[src/rtl/udp_stream_pkg.sv]
// Shared types and defaults for the UDP receive stream path.
package udp_stream_pkg;

  localparam int unsigned DATA_WIDTH_DEF = 512;
  localparam int unsigned FIFO_DEPTH_DEF = 4;

  // Packet filter FSM states.
  typedef enum logic [1:0] {
    S_IDLE = 2'd0,
    S_PASS = 2'd1,
    S_DROP = 2'd2
  } state_t;

  // Per-packet metadata carried alongside every stored beat.
  typedef struct packed {
    logic [31:0] ip;
    logic [15:0] rport;
    logic [15:0] lport;
  } meta_t;

  // Increment that sticks at all-ones instead of wrapping.
  function automatic logic [31:0] sat_inc(input logic [31:0] v);
    return (v == 32'hFFFF_FFFF) ? v : v + 32'd1;
  endfunction

endpackage

[src/rtl/axis_meta_fifo.sv]
// First-word-fall-through beat buffer holding {TDATA, TKEEP, TLAST, metadata}.
// Pointers carry one extra bit so full and empty are distinguishable.
module axis_meta_fifo
  import udp_stream_pkg::*;
#(
  parameter int unsigned DATA_WIDTH = DATA_WIDTH_DEF,
  parameter int unsigned FIFO_DEPTH = FIFO_DEPTH_DEF,
  localparam int unsigned KEEP_W = DATA_WIDTH / 8,
  localparam int unsigned AW     = $clog2(FIFO_DEPTH)
) (
  input  logic                  i_clk,
  input  logic                  i_aresetn,
  input  logic                  i_push,
  input  logic [DATA_WIDTH-1:0] i_data,
  input  logic [KEEP_W-1:0]     i_keep,
  input  logic                  i_last,
  input  meta_t                 i_meta,
  input  logic                  i_pop,
  output logic [DATA_WIDTH-1:0] o_data,
  output logic [KEEP_W-1:0]     o_keep,
  output logic                  o_last,
  output meta_t                 o_meta,
  output logic                  o_empty,
  output logic [AW:0]           o_count
);

  localparam logic [AW:0] PTR_ONE = (AW+1)'(1);

  logic [DATA_WIDTH-1:0] r_mem_data [FIFO_DEPTH];
  logic [KEEP_W-1:0]     r_mem_keep [FIFO_DEPTH];
  logic                  r_mem_last [FIFO_DEPTH];
  meta_t                 r_mem_meta [FIFO_DEPTH];

  logic [AW:0] r_wptr;
  logic [AW:0] r_rptr;
  logic        w_empty;
  logic        w_full;
  logic        w_do_push;
  logic        w_do_pop;

  assign w_empty   = (r_wptr == r_rptr);
  assign w_full    = (r_wptr[AW] != r_rptr[AW]) && (r_wptr[AW-1:0] == r_rptr[AW-1:0]);
  assign w_do_push = i_push && !w_full;
  assign w_do_pop  = i_pop && !w_empty;

  // Storage write; payload memory needs no reset since empty masks it.
  always_ff @(posedge i_clk) begin
    if (w_do_push) begin
      r_mem_data[r_wptr[AW-1:0]] <= i_data;
      r_mem_keep[r_wptr[AW-1:0]] <= i_keep;
      r_mem_last[r_wptr[AW-1:0]] <= i_last;
      r_mem_meta[r_wptr[AW-1:0]] <= i_meta;
    end
  end

  // Read/write pointer advance; reset flushes any buffered beats.
  always_ff @(posedge i_clk or negedge i_aresetn) begin
    if (!i_aresetn) begin
      r_wptr <= '0;
      r_rptr <= '0;
    end else begin
      if (w_do_push) r_wptr <= r_wptr + PTR_ONE;
      if (w_do_pop)  r_rptr <= r_rptr + PTR_ONE;
    end
  end

  assign o_data  = r_mem_data[r_rptr[AW-1:0]];
  assign o_keep  = r_mem_keep[r_rptr[AW-1:0]];
  assign o_last  = r_mem_last[r_rptr[AW-1:0]];
  assign o_meta  = r_mem_meta[r_rptr[AW-1:0]];
  assign o_empty = w_empty;
  assign o_count = r_wptr - r_rptr;

endmodule

[src/rtl/udp_rx_port_filter.sv]
// UDP receive port filter: forwards packets whose local port matches the
// listen port (0 = accept all), drops the rest, and counts both.
//
// state  | meaning
// S_IDLE | awaiting first beat of a packet; port decision made here
// S_PASS | forwarding remaining beats with metadata latched at first beat
// S_DROP | discarding remaining beats of a rejected packet
module udp_rx_port_filter
  import udp_stream_pkg::*;
#(
  parameter int unsigned DATA_WIDTH = DATA_WIDTH_DEF,
  parameter int unsigned FIFO_DEPTH = FIFO_DEPTH_DEF
) (
  input  logic                    i_clk,
  input  logic                    i_aresetn,
  input  logic                    i_input_TVALID,
  output logic                    o_input_TREADY,
  input  logic [DATA_WIDTH-1:0]   i_input_TDATA,
  input  logic [DATA_WIDTH/8-1:0] i_input_TKEEP,
  input  logic                    i_input_TLAST,
  input  logic [31:0]             i_remote_ip_rx,
  input  logic [15:0]             i_remote_port_rx,
  input  logic [15:0]             i_local_port_rx,
  input  logic [15:0]             i_listen_port,
  output logic                    o_output_TVALID,
  input  logic                    i_output_TREADY,
  output logic [DATA_WIDTH-1:0]   o_output_TDATA,
  output logic [DATA_WIDTH/8-1:0] o_output_TKEEP,
  output logic                    o_output_TLAST,
  output logic [31:0]             o_remote_ip_rx,
  output logic [15:0]             o_remote_port_rx,
  output logic [15:0]             o_local_port_rx,
  output logic [31:0]             o_pkt_count,
  output logic [31:0]             o_drop_count
);

  localparam int unsigned AW          = $clog2(FIFO_DEPTH);
  localparam logic [AW:0] LP_FULL_CNT = (AW+1)'(FIFO_DEPTH);

  state_t      r_state;
  state_t      w_state_nxt;
  logic        r_in_ready;
  meta_t       r_meta;
  logic [31:0] r_pkt_count;
  logic [31:0] r_drop_count;

  meta_t       w_meta_live;
  meta_t       w_meta_push;
  meta_t       w_meta_head;
  logic        w_accept;
  logic        w_match;
  logic        w_push;
  logic        w_latch;
  logic        w_inc_pkt;
  logic        w_inc_drop;
  logic        w_empty;
  logic        w_pop;
  logic [AW:0] w_occ;
  logic [AW:0] w_occ_nxt;
  logic        w_ready_nxt;

  assign w_accept = i_input_TVALID && r_in_ready;
  assign w_match  = (i_listen_port == 16'd0) || (i_local_port_rx == i_listen_port);
  assign w_pop    = !w_empty && i_output_TREADY;

  always_comb begin
    w_meta_live       = '0;
    w_meta_live.ip    = i_remote_ip_rx;
    w_meta_live.rport = i_remote_port_rx;
    w_meta_live.lport = i_local_port_rx;
  end

  // Next-state and per-beat actions; the listen port is only consulted on a first beat.
  always_comb begin
    w_state_nxt = r_state;
    w_push      = 1'b0;
    w_latch     = 1'b0;
    w_inc_pkt   = 1'b0;
    w_inc_drop  = 1'b0;
    w_meta_push = r_meta;
    case (r_state)
      S_IDLE: begin
        if (w_accept) begin
          if (w_match) begin
            w_push      = 1'b1;
            w_latch     = 1'b1;
            w_inc_pkt   = 1'b1;
            w_meta_push = w_meta_live;
            if (!i_input_TLAST) w_state_nxt = S_PASS;
          end else begin
            w_inc_drop = 1'b1;
            if (!i_input_TLAST) w_state_nxt = S_DROP;
          end
        end
      end
      S_PASS: begin
        if (w_accept) begin
          w_push = 1'b1;
          if (i_input_TLAST) w_state_nxt = S_IDLE;
        end
      end
      S_DROP: begin
        if (w_accept && i_input_TLAST) w_state_nxt = S_IDLE;
      end
      default: w_state_nxt = S_IDLE;
    endcase
  end

  // Ready is registered from next-cycle occupancy so it never follows downstream ready combinationally.
  always_comb begin
    w_occ_nxt   = w_occ + (AW+1)'(w_push) - (AW+1)'(w_pop);
    w_ready_nxt = (w_state_nxt == S_DROP) || (w_occ_nxt != LP_FULL_CNT);
  end

  // State, ready, latched metadata and saturating counters.
  always_ff @(posedge i_clk or negedge i_aresetn) begin
    if (!i_aresetn) begin
      r_state      <= S_IDLE;
      r_in_ready   <= 1'b0;
      r_meta       <= '0;
      r_pkt_count  <= '0;
      r_drop_count <= '0;
    end else begin
      r_state    <= w_state_nxt;
      r_in_ready <= w_ready_nxt;
      if (w_latch)    r_meta       <= w_meta_live;
      if (w_inc_pkt)  r_pkt_count  <= sat_inc(r_pkt_count);
      if (w_inc_drop) r_drop_count <= sat_inc(r_drop_count);
    end
  end

  axis_meta_fifo #(
    .DATA_WIDTH (DATA_WIDTH),
    .FIFO_DEPTH (FIFO_DEPTH)
  ) u_fifo (
    .i_clk     (i_clk),
    .i_aresetn (i_aresetn),
    .i_push    (w_push),
    .i_data    (i_input_TDATA),
    .i_keep    (i_input_TKEEP),
    .i_last    (i_input_TLAST),
    .i_meta    (w_meta_push),
    .i_pop     (w_pop),
    .o_data    (o_output_TDATA),
    .o_keep    (o_output_TKEEP),
    .o_last    (o_output_TLAST),
    .o_meta    (w_meta_head),
    .o_empty   (w_empty),
    .o_count   (w_occ)
  );

  assign o_input_TREADY   = r_in_ready;
  assign o_output_TVALID  = !w_empty;
  assign o_remote_ip_rx   = w_meta_head.ip;
  assign o_remote_port_rx = w_meta_head.rport;
  assign o_local_port_rx  = w_meta_head.lport;
  assign o_pkt_count      = r_pkt_count;
  assign o_drop_count     = r_drop_count;

endmodule

[config.mk]
export PLATFORM = ihp-sg13g2
export DESIGN_NAME = udp_rx_port_filter
export DESIGN_NICKNAME = d
export VERILOG_FILES = /design/src/rtl/udp_stream_pkg.sv /design/src/rtl/axis_meta_fifo.sv /design/src/rtl/udp_rx_port_filter.sv
export SDC_FILE = /design/constraint.sdc
export NUM_CORES = 2
export LEC_CHECK = 0
export BUFFER_PORTS_ARGS = -buffer_cell sg13g2_buf_2
export CORE_UTILIZATION = 32
export DETAILED_ROUTE_END_ITERATION = 8
export HOLD_SLACK_MARGIN = 0.05
export RECOVER_POWER = 100
export SKIP_CTS_REPAIR_TIMING = 1
export SYNTH_ARGS = -nofsm -noshare
export SYNTH_HDL_FRONTEND = slang
export SYNTH_SLANG_ARGS = --single-unit
[constraint.sdc]
create_clock -name i_clk -period 3.75 [get_ports i_clk]
set_input_delay 0.1875 -clock i_clk [delete_from_list [all_inputs] [get_ports i_clk]]
set_output_delay 0.1875 -clock i_clk [all_outputs]
set_load 0.03 [all_outputs]
==> flow_summary.ini <==
[run_status]
run_status = finished, violations left
violations = fanout limit

[setup_path]
path_class = flip-flop to primary output
end_kind = primary output
path_max_fanout = 8
critPathArrivalTime_ns = 3.09
r2r_cells = 10
cp-start-kind = flip-flop
required_ns = 3.56

[floorplanning]
die_w_um = 866
tap_cells = 0
start_util = 0.322
rows = 219
dieHeight_um = 866
io_pins = 1368
core_um2 = 688000
dieArea_um2 = 751000

[synthesis]
synth_top_area_share = 0.598
yosysSeqAreaShare = 0.598
synth_area_um2 = 221000
yosys-top-cells-area = dfrbpq_1, mux2_1, mux4_1
synth_cell_types = 36
yosysMostFrequentCell = dfrbpq_1
synth_common_cells = dfrbpq_1, mux2_1, buf_1
postSynthAreaPerCell_um2 = 28.2
synth_area_leader_cell = dfrbpq_1
ys_warn_count = 1
synth_cells = 7854
synth_flop_cell = dfrbpq_1
ys_seq_elements = 2701

[power]
power_mw = 77.6
ir_worst_vdd_mv = 8.82
total_leakage_power_nw = 27800
powerDensity_nw_per_um2 = 282

[drt]
vias = 71212
via_per_inst = 5.68
routed-wl-metal3_um = 250000
initialDrtViolationCount = 2980
drt.antenna.violating_nets = 0
wl_per_cell_um = 39.6
drt_wl_total_um = 496000
drt_drc_violations_left = 0
first_pass_iters = 5
wl_metal2_um = 239000
topRoutingLayerUsed = Metal5
wl_metal4_um = 5540

[grt]
grt-ovfl-total = 0
grt_pass1_wl_um = 682000
antenna_found_initial = 64
grtUsageTotal = 0.0807
grt_pass1_vias = 76366
grt_start_max_net_pins = 17

[sta]
clock_skew_ns = 0.0279
tightest_slew_ns = 1.01
post-route-period-util = 0.874
setup_tns_ns = 0
setup_viol = 0
fin_ws_ns = 0.472
fin_crit_ns = 3.28
fmax_mhz = 305
fanout_violations = 4
hold_violations = 0
slew-limit-headroom = 0.599
slew_viol_final = 0
rsz0062_at_grt = false

[placed_design]
dp_hpwl_um = 394000
place.gp.congestion = 0.587
pre_cts_slack_ns = 0.441
placed_area_um2 = 246000
io_buffer_count = 1367

[cells_and_area]
area_growth_pct = 24.2
drive_gt1_frac = 0.0931
num-nets-final = 13142
finalInstanceArea_um2 = 275000
utilization = 0.400

[job]
cap_violations = 0

[clocking]
clkLatencyLatePin_ns = 0.51
clk_path_buf_depth = 4
cts_buffers = 408
cts_sinks = 2701
htree_levels = 6
tritoncts = done
clk_pin_slew_worst_paths_ns = 0.03
cts_root_buf = buf_16

[hold_path]
hold_class = primary input to flip-flop
worstHoldPathCells = 4
-- final timing paths --
path                                          start                        end  slack, ns
max reg2reg                        u_fifo.r_rptr[0]  u_fifo.r_mem_data[3][328]       1.04
min reg2reg                u_fifo.r_mem_meta[1][48]   u_fifo.r_mem_meta[1][48]       0.28
min                              i_remote_ip_rx[14]                 r_meta[46]       0.15
max in group asynchronous                 i_aresetn                 r_meta[52]       2.39
min in group asynchronous                 i_aresetn                 r_meta[32]       0.37
max                                u_fifo.r_rptr[0]        o_output_TDATA[366]       0.47
-- report_power, final --
| group | internal, mW | switching, mW |
|---|---|---|
| clock network | 17.5 | 9.09 |
| registers | 39.1 | 0.0615 |
| logic | 7.91 | 3.90 |
-- cells in the final DEF, fill, tap and decap left out, types with 2 or more instances in the layout --
cell / Yosys / final
antennanp: 0 / 2
a22oi_1: 65 / 65
mux2_1: 2314 / 2314
xor2_1: 35 / 35
tiehi: 1 / 2564
or4_1: 2 / 2
inv_4: 0 / 2
nor4_2: 14 / 8
buf_2: 159 / 674
or2_1: 2 / 2
a21oi_1: 197 / 200
a21o_1: 3 / 3
and3_1: 4 / 4
nand2_1: 96 / 96
nor3_1: 10 / 14
dlygate4sd3_1: 0 / 617
a221oi_1: 3 / 3
nand2b_1: 4 / 4
nand3_1: 30 / 30
nor2_1: 213 / 213
buf_4: 177 / 6
mux4_1: 641 / 641
buf_16: 2 / 454
and3_2: 2 / 2
o21ai_1: 67 / 67
and2_1: 73 / 73
buf_8: 183 / 15
buf_1: 678 / 1540
nor2b_1: 2 / 2
dfrbpq_1: 2701 / 2700
nor4_1: 8 / 14
xnor2_1: 46 / 46
nand4_1: 23 / 23
inv_1: 81 / 82
and4_1: 8 / 8
-- state kept, by name, indices dropped and copies added, names as in the netlist --
signal / count
u_fifo.r_mem_meta: 256
r_state: 2
r_meta: 64
u_fifo.r_wptr: 3
o_drop_count: 32
u_fifo.r_rptr: 3
o_pkt_count: 32
u_fifo.r_mem_data: 2048
o_input_TREADY: 1
u_fifo.r_mem_last: 4
u_fifo.r_mem_keep: 256
-- stage by stage --
stage	hold slack [ns]	std cells
finish	0.148	12530
global route	0.0495	12529
CTS	-0.347	11911
detailed placement	0.277	11454
global placement	0.272	11451
floorplan	0.262	10417
-- critical path: stages (launching register included) --
cell,delay [ns]
dfrbpq_2,0.34
buf_4,0.23
buf_1,0.29
buf_1,0.37
buf_1,0.41
buf_1,0.40
mux4_1,0.39
buf_1,0.17
-- area by class of cell --
class | count | area [um^2]
Fill cell | 39756 | 413000
Timing Repair Buffer | 2853 | 27900
Sequential cell | 2701 | 132000
Clock inverter | 4 | 34.5
Antenna cell | 2 | 10.9
Clock buffer | 453 | 20500
Tie cell | 2564 | 18600
Inverter | 81 | 441
Multi-Input combinational cell | 3872 | 75000
-- layer usage --
metal	global-route usage	vias to the layer above
Metal1	-	37575
Metal2	0.172	32842
Metal5	0.000499	-
Metal3	0.150	681
Metal4	0.000624	114
-- logic make-up (layout without fill, tap and decap cells) --
kind of cell / count (synthesis) / count (layout) / synth area share
compound gates: 338 / 338 / 0.0146
xor+xnor: 81 / 81 / 0.00531
buf+inv: 1280 / 3391 / 0.0623
flops: 2701 / 2701 / 0.598
mux: 2955 / 2955 / 0.300
other cells: 1 / 2566 / 0.0000328
simple gates: 498 / 498 / 0.0195
Note: power is estimated with default switching activity, not from simulation.
